[src/rtl/dmem_ctrl.sv]
// Data-memory access controller for the M stage.
// Sub-word loads/stores over a word-wide synchronous RAM.
module dmem_ctrl (
    input  logic        clk,
    input  logic        clr_n,
    input  logic        req,
    input  logic        we,
    input  logic [2:0]  memop,
    input  logic [31:0] addr,
    input  logic [31:0] wdata,
    output logic [31:0] rdata,
    output logic        done,
    output logic        busy,
    output logic        err,
    output logic [29:0] ram_addr,
    output logic        ram_rd,
    output logic        ram_wr,
    output logic [31:0] ram_wdata,
    input  logic [31:0] ram_rdata
);

    typedef enum logic [2:0] {
        IDLE,
        RD,
        CAP,
        WR,
        DONE
    } state_t;

    state_t      state;
    state_t      state_nx;
    logic        we_q;
    logic [2:0]  op_q;
    logic [31:0] addr_q;
    logic [15:0] wdata_q;
    logic        err_q;
    logic [31:0] word_q;
    logic        bad_in;
    logic        accept;
    logic [31:0] merged;
    logic [31:0] ext;
    logic [7:0]  byte_sel;
    logic [15:0] half_sel;

    assign accept = (state == IDLE) && req;

    // Flag illegal opcodes and misaligned H/W addresses at acceptance.
    always_comb begin
        bad_in = 1'b0;
        if (memop[1:0] == 2'b11 || memop == 3'b110)
            bad_in = 1'b1;
        else if (memop[1:0] == 2'b01 && addr[0])
            bad_in = 1'b1;
        else if (memop[1:0] == 2'b10 && addr[1:0] != 2'b00)
            bad_in = 1'b1;
    end

    // State register.
    always_ff @(posedge clk or negedge clr_n) begin
        if (!clr_n)
            state <= IDLE;
        else
            state <= state_nx;
    end

    // Next-state logic; word stores skip the read phase.
    always_comb begin
        state_nx = state;
        case (state)
            IDLE: begin
                if (req) begin
                    if (bad_in)
                        state_nx = DONE;
                    else if (we && memop[1:0] == 2'b10)
                        state_nx = WR;
                    else
                        state_nx = RD;
                end
            end
            RD:      state_nx = CAP;
            CAP:     state_nx = we_q ? WR : DONE;
            WR:      state_nx = DONE;
            DONE:    state_nx = IDLE;
            default: state_nx = IDLE;
        endcase
    end

    // Outputs decoded purely from state and latched request.
    always_comb begin
        busy      = (state != IDLE);
        done      = (state == DONE);
        ram_rd    = (state == RD);
        ram_wr    = (state == WR);
        err       = (state == DONE) && err_q;
        ram_addr  = (state == IDLE) ? 30'd0 : addr_q[31:2];
        ram_wdata = (state == IDLE) ? 32'd0 : word_q;
    end

    // Lane select and merge of store data into the read word.
    always_comb begin
        byte_sel = ram_rdata[{addr_q[1:0], 3'b000} +: 8];
        half_sel = addr_q[1] ? ram_rdata[31:16] : ram_rdata[15:0];
        merged   = ram_rdata;
        if (op_q[0]) begin
            if (addr_q[1])
                merged[31:16] = wdata_q;
            else
                merged[15:0] = wdata_q;
        end else begin
            merged[{addr_q[1:0], 3'b000} +: 8] = wdata_q[7:0];
        end
    end

    // Load extension by memop.
    always_comb begin
        case (op_q)
            3'b000:  ext = {{24{byte_sel[7]}}, byte_sel};
            3'b001:  ext = {{16{half_sel[15]}}, half_sel};
            3'b100:  ext = {24'd0, byte_sel};
            3'b101:  ext = {16'd0, half_sel};
            default: ext = ram_rdata;
        endcase
    end

    // Request latches, RMW word and load result register.
    always_ff @(posedge clk or negedge clr_n) begin
        if (!clr_n) begin
            we_q    <= 1'b0;
            op_q    <= 3'd0;
            addr_q  <= 32'd0;
            wdata_q <= 16'd0;
            err_q   <= 1'b0;
            word_q  <= 32'd0;
            rdata   <= 32'd0;
        end else if (accept) begin
            we_q    <= we;
            op_q    <= memop;
            addr_q  <= addr;
            wdata_q <= wdata[15:0];
            err_q   <= bad_in;
            word_q  <= wdata;
        end else if (state == CAP) begin
            if (we_q)
                word_q <= merged;
            else
                rdata <= ext;
        end
    end

endmodule

[config.mk]
export PLATFORM = ihp-sg13g2
export DESIGN_NAME = dmem_ctrl
export DESIGN_NICKNAME = d
export VERILOG_FILES = /design/src/rtl/dmem_ctrl.sv
export SDC_FILE = /design/constraint.sdc
export NUM_CORES = 1
export LEC_CHECK = 0
export BUFFER_PORTS_ARGS = -buffer_cell sg13g2_buf_2
export CELL_PAD_IN_SITES_DETAIL_PLACEMENT = 1
export CELL_PAD_IN_SITES_GLOBAL_PLACEMENT = 2
export CORE_ASPECT_RATIO = 0.9
export CORE_UTILIZATION = 37
export DETAILED_ROUTE_END_ITERATION = 10
export PLACE_DENSITY = 0.93
export SLEW_MARGIN = 30
export SYNTH_ARGS = -nofsm -noshare
export SYNTH_HDL_FRONTEND = slang
export SYNTH_SLANG_ARGS = --single-unit
[constraint.sdc]
create_clock -name clk -period 1.6 [get_ports clk]
set_input_delay 0.24 -clock clk [delete_from_list [all_inputs] [get_ports clk]]
set_output_delay 0.24 -clock clk [all_outputs]
set_load 0.01 [all_outputs]
[ihp-sg13g2_excerpts/config.mk]
# From ihp-sg13g2/config.mk (excerpt)
# A value set with ?= is a default, which the design's own settings replace.
export DONT_USE_CELLS += \
sg13g2_lgcp_1 \
sg13g2_sighold \
sg13g2_slgcp_1 \
sg13g2_dfrbp_2
export IO_PLACER_V ?= Metal2
export IO_PLACER_H ?= Metal3
export CORE_MARGIN ?= 17.5
export PLACE_DENSITY ?= 0.65
export MIN_ROUTING_LAYER    ?= Metal2
export MAX_ROUTING_LAYER    ?= Metal5
[ihp-sg13g2_excerpts/tech.lef]
# From ihp-sg13g2/lef/sg13g2_tech.lef (excerpt)
LAYER Metal2
  TYPE ROUTING ;
  DIRECTION VERTICAL ;
  PITCH 0.48 ;
  WIDTH 0.20 ;
END Metal2
LAYER Metal3
  TYPE ROUTING ;
  DIRECTION HORIZONTAL ;
  PITCH 0.42 ;
  WIDTH 0.20 ;
END Metal3
LAYER Metal4
  TYPE ROUTING ;
  DIRECTION VERTICAL ;
  PITCH 0.48 ;
  WIDTH 0.20 ;
END Metal4
LAYER Metal5
  TYPE ROUTING ;
  DIRECTION HORIZONTAL ;
  PITCH 0.42 ;
  WIDTH 0.20 ;
END Metal5
# From ihp-sg13g2/lef/sg13g2_stdcell.lef (excerpt)
SITE CoreSite
  CLASS CORE ;
  SIZE 0.48 BY 3.78 ;
END CoreSite
[ihp-sg13g2_excerpts/setRC.tcl]
# From ihp-sg13g2/setRC.tcl (excerpt)
# kohm/um and pF/um, for estimates until the routed wires are extracted.
set_layer_rc -layer Metal2 -resistance 2.53519E-03 -capacitance 1.69121E-04
set_layer_rc -layer Metal3 -resistance 1.54329E-03 -capacitance 1.82832E-04
set_layer_rc -layer Metal4 -resistance 6.31424E-04 -capacitance 1.66454E-04
set_layer_rc -layer Metal5 -resistance 6.84051E-04 -capacitance 8.57431E-05
set_wire_rc -signal -resistance 2.07259E-03 -capacitance 1.73072E-04
set_wire_rc -clock -resistance 2.48603E-03 -capacitance 1.44812E-04
[ihp-sg13g2_excerpts/cells.lib]
/* Excerpt of the cell library that the flow read, with its values unchanged. Cells: for some kinds
   of gate, the type with the most total area after synthesis of run 1. It also covers part of the
   worst setup path after layout of run 1. Some of that path's arcs have their delay table, with
   only the index points near the path's slews and loads. Other cells, attributes and tables are
   omitted. */
/* ihp-sg13g2/lib/sg13g2_stdcell_typ_1p20V_25C.lib */
library (sg13g2_stdcell_typ_1p20V_25C) {
  delay_model : table_lookup;
  capacitive_load_unit (1,pf);
  leakage_power_unit : "1pW";
  time_unit : "1ns";
  voltage_unit : "1V";
  nom_temperature : 25;
  nom_voltage : 1.2;
  operating_conditions (sg13g2_stdcell_typ_1p20V_25C) {
    process : 1;
    temperature : 25;
    voltage : 1.2;
  }
  lu_table_template (TIMING_DELAY_7x7ds1) {
    variable_1 : input_net_transition;
    variable_2 : total_output_net_capacitance;
  }
  cell (sg13g2_a22oi_1) {
    area : 10.8486;
    cell_leakage_power : 138.865;
    pin (Y) {
      direction : "output";
      function : "!((A1*A2)+(B1*B2))";
      max_capacitance : 0.3;
    }
    pin (A1) {
      direction : "input";
      capacitance : 0.00310361;
      rise_capacitance : 0.00308057;
      fall_capacitance : 0.00312665;
    }
    pin (A2) {
      direction : "input";
      capacitance : 0.00309569;
      rise_capacitance : 0.00314706;
      fall_capacitance : 0.00304433;
    }
    pin (B1) {
      direction : "input";
      capacitance : 0.00303787;
      rise_capacitance : 0.00317505;
      fall_capacitance : 0.0029007;
    }
    pin (B2) {
      direction : "input";
      capacitance : 0.00301539;
      rise_capacitance : 0.00307879;
      fall_capacitance : 0.002952;
    }
  }
  cell (sg13g2_buf_8) {
    area : 23.5872;
    pin (X) {
      direction : "output";
      function : "A";
      max_capacitance : 2.4;
      timing () {
        related_pin : "A";
        timing_sense : positive_unate;
        timing_type : combinational;
        cell_rise (TIMING_DELAY_7x7ds1) {
          index_1 ("0.0186, 0.0966, 0.174");
          index_2 ("0.001, 0.1872");
          values ( \
            "0.0558704, 0.128711", \
            "0.0936785, 0.167695", \
            "0.118276, 0.194256" \
          );
        }
      }
    }
    pin (A) {
      direction : "input";
      capacitance : 0.00856578;
      rise_capacitance : 0.00870885;
      fall_capacitance : 0.00842272;
    }
  }
  cell (sg13g2_dfrbpq_1) {
    area : 48.9888;
    cell_leakage_power : 510.516;
    pin (Q) {
      direction : "output";
      function : "IQ";
      max_capacitance : 0.3;
    }
    pin (CLK) {
      direction : "input";
      capacitance : 0.00276968;
      rise_capacitance : 0.00296935;
      fall_capacitance : 0.00253673;
    }
    pin (D) {
      direction : "input";
      capacitance : 0.00141962;
      rise_capacitance : 0.00140953;
      fall_capacitance : 0.00142972;
    }
    pin (RESET_B) {
      direction : "input";
      capacitance : 0.00508666;
      rise_capacitance : 0.00509659;
      fall_capacitance : 0.00507838;
    }
    ff (IQ,IQN) {
      clear : "RESET_B'";
      clocked_on : "CLK";
      next_state : "D";
    }
  }
  cell (sg13g2_dfrbpq_2) {
    area : 50.8032;
    pin (Q) {
      direction : "output";
      function : "IQ";
      max_capacitance : 0.6;
      timing () {
        related_pin : "CLK";
        timing_sense : non_unate;
        timing_type : rising_edge;
        cell_fall (TIMING_DELAY_7x7ds1) {
          index_1 ("0.0186, 0.0966, 0.174");
          index_2 ("0.001, 0.0468");
          values ( \
            "0.166796, 0.229169", \
            "0.204373, 0.266674", \
            "0.229688, 0.291984" \
          );
        }
      }
    }
    pin (CLK) {
      direction : "input";
      capacitance : 0.00277906;
      rise_capacitance : 0.00297907;
      fall_capacitance : 0.00254571;
    }
    pin (D) {
      direction : "input";
      capacitance : 0.00142328;
      rise_capacitance : 0.00141333;
      fall_capacitance : 0.00143324;
    }
    pin (RESET_B) {
      direction : "input";
      capacitance : 0.00513072;
      rise_capacitance : 0.00514108;
      fall_capacitance : 0.00512209;
    }
    ff (IQ,IQN) {
      clear : "RESET_B'";
      clocked_on : "CLK";
      next_state : "D";
    }
  }
  cell (sg13g2_mux2_1) {
    area : 18.144;
    cell_leakage_power : 246.339;
    pin (X) {
      direction : "output";
      function : "(!S*A0)+(S*A1)";
      max_capacitance : 0.3;
    }
    pin (A0) {
      direction : "input";
      capacitance : 0.00278055;
      rise_capacitance : 0.00282301;
      fall_capacitance : 0.00273808;
    }
    pin (A1) {
      direction : "input";
      capacitance : 0.00288461;
      rise_capacitance : 0.0029269;
      fall_capacitance : 0.00284232;
    }
    pin (S) {
      direction : "input";
      capacitance : 0.00505031;
      rise_capacitance : 0.00509659;
      fall_capacitance : 0.00500403;
    }
  }
  cell (sg13g2_nor2b_1) {
    area : 9.072;
    cell_leakage_power : 130.258;
    pin (Y) {
      direction : "output";
      function : "!(A+!B_N)";
      max_capacitance : 0.3;
      timing () {
        related_pin : "A";
        timing_sense : negative_unate;
        timing_type : combinational;
        cell_fall (TIMING_DELAY_7x7ds1) {
          index_1 ("0.0186, 0.0966");
          index_2 ("0.001, 0.0234, 0.039");
          values ( \
            "0.0218649, 0.0737125, 0.108211", \
            "0.0430792, 0.119788, 0.157283" \
          );
        }
      }
    }
    pin (A) {
      direction : "input";
      capacitance : 0.00292348;
      rise_capacitance : 0.00299738;
      fall_capacitance : 0.00284958;
    }
    pin (B_N) {
      direction : "input";
      capacitance : 0.00226593;
      rise_capacitance : 0.00229613;
      fall_capacitance : 0.00223574;
    }
  }
  cell (sg13g2_o21ai_1) {
    area : 9.072;
    cell_leakage_power : 126.64;
    pin (Y) {
      direction : "output";
      function : "!((A1+A2)*B1)";
      max_capacitance : 0.3;
    }
    pin (A1) {
      direction : "input";
      capacitance : 0.00337155;
      rise_capacitance : 0.00346418;
      fall_capacitance : 0.00327892;
    }
    pin (A2) {
      direction : "input";
      capacitance : 0.0033406;
      rise_capacitance : 0.00352754;
      fall_capacitance : 0.00315366;
    }
    pin (B1) {
      direction : "input";
      capacitance : 0.00320963;
      rise_capacitance : 0.00329962;
      fall_capacitance : 0.00311964;
    }
  }
  cell (sg13g2_or2_2) {
    area : 10.8864;
    pin (X) {
      direction : "output";
      function : "(A+B)";
      max_capacitance : 0.6;
      timing () {
        related_pin : "A";
        timing_sense : positive_unate;
        timing_type : combinational;
        cell_fall (TIMING_DELAY_7x7ds1) {
          index_1 ("0.0186, 0.0966, 0.174");
          index_2 ("0.001, 0.0468");
          values ( \
            "0.120569, 0.199018", \
            "0.151225, 0.230196", \
            "0.174911, 0.254961" \
          );
        }
      }
    }
    pin (A) {
      direction : "input";
      capacitance : 0.00245609;
      rise_capacitance : 0.00244437;
      fall_capacitance : 0.00246782;
    }
    pin (B) {
      direction : "input";
      capacitance : 0.00228363;
      rise_capacitance : 0.00233603;
      fall_capacitance : 0.00223122;
    }
  }
}
Cells and area after synthesis of run 1, for the excerpt's cell types:

Instances and area
* dfrbpq_1: count 120, area 5878.7 µm²
* mux2_1: count 45, area 816.5 µm²
* a22oi_1: count 66, area 716.0 µm²
* o21ai_1: count 74, area 671.3 µm²
* nor2b_1: count 73, area 662.3 µm²
* buf_8: count 11, area 259.5 µm²
* types not in the excerpt (25): count 297, area 2645.4 µm²
* all cells: count 686, area 11649.6 µm²

Cell delays on the worst setup path of the routed design of run 1:

Loads are pin plus wire capacitance. Wire resistance can move a delay away from a plain table lookup.

* path type: register -> output
* clock arrival at the launching flip-flop: 0.3618 ns

Arcs
* dfrbpq_2: timing arc CLK->Q, transitions rise->fall, wire delay to the input 0.0000 ns, slew at the input 0.0242 ns, load capacitance 0.0263 pF, cell delay 0.2037 ns, output arrival 0.5655 ns
* or2_2: timing arc A->X, transitions fall->fall, wire delay to the input 0.0002 ns, slew at the input 0.0527 ns, load capacitance 0.0111 pF, cell delay 0.1513 ns, output arrival 0.7171 ns
* nor2_2: timing arc B->Y, transitions fall->rise, wire delay to the input 0.0001 ns, slew at the input 0.0441 ns, load capacitance 0.0130 pF, cell delay 0.0767 ns, output arrival 0.7939 ns
* buf_8: timing arc A->X, transitions rise->rise, wire delay to the input 0.0002 ns, slew at the input 0.0747 ns, load capacitance 0.0617 pF, cell delay 0.1054 ns, output arrival 0.8994 ns
* buf_4: timing arc A->X, transitions rise->rise, wire delay to the input 0.0031 ns, slew at the input 0.0447 ns, load capacitance 0.0257 pF, cell delay 0.1050 ns, output arrival 1.0075 ns
* buf_4: timing arc A->X, transitions rise->rise, wire delay to the input 0.0003 ns, slew at the input 0.0419 ns, load capacitance 0.0346 pF, cell delay 0.1108 ns, output arrival 1.1186 ns
* nor2b_1: timing arc A->Y, transitions rise->fall, wire delay to the input 0.0001 ns, slew at the input 0.0500 ns, load capacitance 0.0069 pF, cell delay 0.0466 ns, output arrival 1.1652 ns
* buf_2: timing arc A->X, transitions fall->fall, wire delay to the input 0.0001 ns, slew at the input 0.0347 ns, load capacitance 0.0175 pF, cell delay 0.0906 ns, output arrival 1.2558 ns

* arrival time: 1.2562 ns
* data required time: 1.3600 ns
* slack: 0.1038 ns

==> summary.md, run 1 <==
| Metric | Value |
|---|---|
| Worst-path clk slew | `0.02 ns` |
| Sequential-to-total area share from yosys stat | `50.5%` |
| Status | `finished with violations` |
| Worst slew pin tran | `0.377 ns` |
| Tapcell count | `0` |
| Fin. max-slew vios | `0` |
| Final worst path period share | `93.5%` |
| RSZ-0062 raised after global routing | `false` |
| Total GRT Usage | `9.60%` |
| Synth Cell Area | `11700 um2` |
| Commonest cells after routing, fill and taps aside | `buf_2 (209), dfrbpq_1 (118), buf_1 (84)` |
| Inserted Clock Buffers | `49` |
| Die Wd | `222 um` |
| Initial Util | `37.5%` |
| Layout cell share with drive strength beyond 1 | `28.7%` |
| Hold Vio Cnt, Final | `0` |
| DP HPWL | `26.6 mm` |
| Routed via count | `6084` |
| Worst Path Required | `1.36 ns` |
| P_leak | `1010 nW` |
| Initial antenna violation count | `0` |
| PortBufs | `201` |
| CP endpoint kind | `output port` |
| Max-fanout violation count | `1` |
| Violated checks | `max-fanout violations` |
| DR WL Metal3 | `15.2 mm` |
| I/O pin total | `202` |
| Slew headroom | `85.0%` |
| # diodes | `0` |
| Fmax achieved | `668 MHz` |
| Global route overflow | `0` |
| Min Tclk post-route | `1.50 ns` |
| Metal4 WL | `687 um` |
| Htree depth | `5` |
| Total Nets Final | `1081` |
| DRT Wirelength | `33.4 mm` |
| Total die area | `45200 um2` |
| Yosys warns | `1` |
| Wire per inst | `33.9 um` |
| DRT iter0 DRCs | `313` |
| CP Max Fanout | `8` |
| Area of the core | `31100 um2` |
| Hold_ws | `0.0420 ns` |
| DR DRC count | `0` |
| Row count | `44` |
| Layout area overhead | `30.1%` |
| Root Driver | `buf_8` |
| Hold buffer count at CTS | `0` |
| WP data arrival | `1.26 ns` |
| Synthesis-stage register bit count | `120` |
| CTS tree | `done` |
| Distinct cells, synth | `31` |
| CP Class | `flop to output port` |
| Final setup viols | `0` |
| Synth Net Count | `789` |
| Post-DRT Antenna Nets | `0` |
| Post-Synthesis Cells | `686` |
| Maxcap violations | `0` |
| Layout Skew | `0.00736 ns` |
| Clock sink total | `120` |
| Worst vdd rail ir drop | `13.6 mV` |
| WL Metal2 | `17.5 mm` |
| Pwr per Cell Area | `1110 nW/um2` |
| Largest net degree at the start of global routing | `17` |
| RePlAce Congestion | `0.548` |
| Clock Latency Late Sink | `0.37 ns` |
| Worst R2R Setup Slack | `0.19 ns` |
| TritonRoute pass-1 iters | `4` |
| First-pass GRT wire length | `48.9 mm` |
| Setup TNS Final | `0 ns` |
| Die extent in y | `203 um` |
| Clock buffer depth | `3` |
| Syn Area/Cell | `17.0 um2` |
| Vias per inst | `6.18` |
| Most common cell after layout, fill and taps aside | `buf_2` |
| Number of global-route vias before repair | `6612` |
| Hold Crit Class | `input port to flop` |
| Startpoint Class | `flop` |
==> metal layers <==
layer,vias to the layer above,track usage [%],part of all wire (%)
Metal5,-,0,0.069
Metal4,5,0.124,2.1
Metal3,105,16.0,45
Metal2,2897,22.8,52
Metal1,3077,-,-
==> registers in the layout (all words and copies together), names as in the netlist <==
register	cells
addr_q	32
err_q	1
op_q	3
rdata	32
state	3
wdata_q	16
we_q	1
word_q	32
==> cell families (layout without fill, tap and decap cells) <==
logic type | Yosys count | in the layout | synth area share (%)
muxes | 46 | 46 | 7.34
AOI/OAI and AO/OA | 182 | 182 | 16.0
and+or+nand+nor | 235 | 235 | 18.0
DFF | 120 | 120 | 50.5
buffers and inverters | 103 | 401 | 8.21
==> power by group <==
part           switching [mW]  total (mW)  internal (mW)
sequential              0.593        6.71           6.12
combinational            3.18        5.90           2.72
clock                    1.20        4.17           2.97
==> synth_stat cells <==
library cell / instances / area, um2
dfrbpq_1: 120 / 5880
o21ai_1: 74 / 671
nor2b_1: 73 / 662
a22oi_1: 66 / 716
nand2_1: 51 / 370
mux2_1: 45 / 816
inv_1: 42 / 229
nand3_1: 32 / 290
a21oi_1: 24 / 218
buf_1: 22 / 160
and2_1: 18 / 163
buf_2: 18 / 163
a221oi_1: 12 / 174
nor2_1: 12 / 87.1
buf_8: 11 / 259
nand2b_1: 11 / 99.8
buf_4: 10 / 145
nor3_1: 9 / 81.6
and3_1: 8 / 102
nand4_1: 5 / 54.4
a21o_1: 4 / 50.8
nand3b_1: 4 / 50.8
nor2_2: 3 / 32.7
a21oi_2: 2 / 29.0
nand2_2: 2 / 21.8
nor2b_2: 2 / 25.4
or2_1: 2 / 18.1
mux4_1: 1 / 38.1
nand2b_2: 1 / 14.5
nor3_2: 1 / 16.3
nor4_1: 1 / 10.9
==> critical path, cell delays in order, from the launching register on <==
cell,delay (ns)
dfrbpq_2,0.20
or2_2,0.15
nor2_2,0.08
buf_8,0.11
buf_4,0.10
buf_4,0.11
nor2b_1,0.05
buf_2,0.09
==> per-stage QoR <==
stage	worst slack, ns	instance area (um2)	util, %	instances	total power, mW
after detailed placement	0.244	13500	43.6	926	12.5
after floorplan	0.518	11700	-	686	10.3
after global routing	0.00313	15200	48.8	984	17.6
after global placement	0.300	13500	43.6	926	12.3
after CTS	0.0309	15100	48.7	984	16.8
final	0.104	15200	48.8	984	16.8
==> final timing paths <==
kind	startpoint	end	depth (start not counted)
worst max register to register	state[0]$_DFFE_PN0P_	addr_q[28]$_DFFE_PN0P_	6
worst max-delay path	state[0]$_DFFE_PN0P_	ram_wdata[8]	7
worst min-delay path	wdata[15]	wdata_q[15]$_DFFE_PN0P_	3
max in group asynchronous	clr_n	wdata_q[8]$_DFFE_PN0P_	3
worst min register to register	state[2]$_DFFE_PN0P_	state[1]$_DFFE_PN0P_	1
min in group asynchronous	clr_n	rdata[24]$_DFFE_PN0P_	2
==> repair_timing <==
item,CTS,global route
resized for setup,5,8
setup buffers,1,0
setup endpoints to repair,32,26
pin swaps,1,0
==> area by class of cell <==
class	count	area (um2)
flip-flops and latches	120	5880
multi-input cells	463	4820
clock buffers	49	1500
repair buffers	302	2670
fillers	2135	15900
inverters	42	229
clock inverters	8	43.5
Note: power is estimated with default switching activity, not from simulation.
==> inputs of run 2 (changes only) <==
--- a/config.mk
+++ b/config.mk
@@ -12,6 +12,7 @@
 export CORE_UTILIZATION = 37
 export DETAILED_ROUTE_END_ITERATION = 10
 export PLACE_DENSITY = 0.93
+export REMOVE_ABC_BUFFERS = 1
 export SLEW_MARGIN = 30
 export SYNTH_ARGS = -nofsm -noshare
 export SYNTH_HDL_FRONTEND = slang
==> summary.md, run 2 (synthesis gave the netlist of run 1 again) <==
| Metric | Value |
|---|---|
| I/O pin total | `202` |
| Wire per inst | `33.6 um` |
| Area of the core | `31100 um2` |
| Inserted Clock Buffers | `49` |
| P_int | `11.8 mW` |
| Startpoint Class | `flop` |
| Layout cell share with drive strength beyond 1 | `29.0%` |
| WP data arrival | `1.26 ns` |
| Total die area | `45200 um2` |
| Post-Layout Cell Count | `989` |
| Final worst path period share | `93.6%` |
| FF-to-FF Start | `state[2]$_DFFE_PN0P_` |
| Sequential standard cell area | `5880 um2` |
| DP Cell Count | `929` |
| DR DRC count | `0` |
| Clock sink total | `120` |
| Top Registers | `addr_q (32), rdata (32), word_q (32)` |
| Clock Latency Late Sink | `0.37 ns` |
| TritonRoute pass-1 iters | `4` |
| Crit path from | `state[2]$_DFFE_PN0P_` |
| Most common cell after layout, fill and taps aside | `buf_2` |
| Row count | `44` |
| Worst Path Required | `1.36 ns` |
| Routed via count | `6007` |
| Vias per inst | `6.07` |
| Setup TNS Final | `0 ns` |
| Tapcell count | `0` |
| Multi-input logic area | `4820 um2` |
| Post-DRT Antenna Nets | `0` |
| Global route overflow | `0` |
| Pwr per Cell Area | `1100 nW/um2` |
| Fin. max-slew vios | `0` |
| P_leak | `1010 nW` |
| Switching power total | `4.92 mW` |
| Htree depth | `5` |
| Maxcap violations | `0` |
| Initial antenna violation count | `0` |
| Hold Vio Cnt, Final | `0` |
| Largest net degree at the start of global routing | `17` |
| DRT iter0 DRCs | `309` |
| RSZ-0062 raised after global routing | `false` |
| Final setup viols | `0` |
| Layout Skew | `0.00860 ns` |
| # diodes | `0` |
| Slew headroom | `87.3%` |
| First-pass GRT wire length | `49.0 mm` |
| Worst-path clk slew | `0.03 ns` |
| Total Nets Final | `1086` |
| Die extent in y | `203 um` |
| Final total power | `16.7 mW` |
| Total GRT Usage | `9.65%` |
| DRT Wirelength | `33.2 mm` |
| Fill count | `2128` |
| DP HPWL | `26.4 mm` |
| Initial Util | `37.5%` |
| CP Max Fanout | `8` |
| Number of global-route vias before repair | `6578` |
| Status | `finished with violations` |
| Max-fanout violation count | `1` |
| Clock power frac | `25.1%` |
| Layout area overhead | `30.3%` |
| Clock buffer depth | `3` |
| Net Sw Frac | `29.5%` |
| Die Wd | `222 um` |
| Combinational share of power | `34.9%` |
| CP endpoint kind | `output port` |
| RePlAce Congestion | `0.524` |
| Flop pwr share | `40.0%` |
| HP Start | `wdata[4]` |
| Min Tclk post-route | `1.50 ns` |
| Hold Crit Class | `input port to flop` |
| Violated checks | `max-fanout violations` |
| Worst slew pin tran | `0.317 ns` |
| Commonest cells after routing, fill and taps aside | `buf_2 (216), dfrbpq_1 (118), buf_1 (84)` |
| CTS tree | `done` |
| PortBufs | `201` |
| Root Driver | `buf_8` |
| Fmax achieved | `668 MHz` |
| CP Class | `flop to output port` |
| Worst vdd rail ir drop | `15.3 mV` |
[run 2: changes by cell type in the layout (fill, tap and decap cells not counted)]
cell	change
buf_2	+7
buf_4	-1
buf_8	-1
[run 2: routing by layer]
layer	global-route usage, %	vias to the layer above	routed length [um]
Metal3	15.9	92	15200
Metal2	23.2	2819	17200
Metal1	-	3096	-
Metal5	0	-	0
Metal4	0.0952	0	769
[run 2: final cells by class]
cell class                      count  share of cell area, %
Timing Repair Buffer              307                   17.8
Clock buffer                       49                   9.91
Clock inverter                      8                  0.287
Multi-Input combinational cell    463                   31.8
Inverter                           42                   1.51
Sequential cell                   120                   38.8
[run 2: repair_timing]
| item | CTS | global route |
|---|---|---|
| setup endpoints to repair | 49 | 40 |
| setup buffers | 1 | 2 |
| gates resized for setup | 3 | 3 |
| pin swaps | 1 | 0 |
| hold buffers | 0 | 0 |
| hold endpoints to repair | 0 | 0 |
[run 2: power by group through the flow]
stage	clock, mW	sequential, mW	combinational [mW]
after floorplan	0	6.71	3.23
after global placement	0	6.67	5.66
after detailed placement	0	6.71	5.79
after CTS	4.22	6.69	5.87
after global routing	4.39	6.80	6.44
final	4.19	6.68	5.83
[run 2: final timing paths]
kind                            slack, ns  cells past startpoint                      to
worst max-delay path                 0.10                      7             ram_addr[6]
worst min-delay path                 0.05                      3  wdata_q[4]$_DFFE_PN0P_
worst max register to register       0.20                      7   rdata[26]$_DFFE_PN0P_
worst min register to register       0.28                      2    rdata[3]$_DFFE_PN0P_
max in group asynchronous            0.98                      3   rdata[31]$_DFFE_PN0P_
min in group asynchronous            0.15                      1   rdata[19]$_DFFE_PN0P_
[run 2: metrics by stage]
stage / util, % / hold WS (ns) / setup slack [ns] / instance area [um2]
floorplan: - / 0.274 / -0.546 / 10900
global placement: 43.8 / 0.274 / 0.298 / 13600
detailed placement: 43.8 / 0.277 / 0.241 / 13600
CTS: 48.8 / 0.0236 / 0.00846 / 15200
global route: 48.9 / 0.00922 / 0.00469 / 15200
finish: 48.9 / 0.0458 / 0.103 / 15200
[run 2: critical path, stage by stage (launching register included)]
cell and delay, ns:
dfrbpq_2 0.21, or2_2 0.15, nor2_2 0.09, buf_8 0.11, buf_4 0.10, buf_4 0.11
nor2b_1 0.04, buf_2 0.08
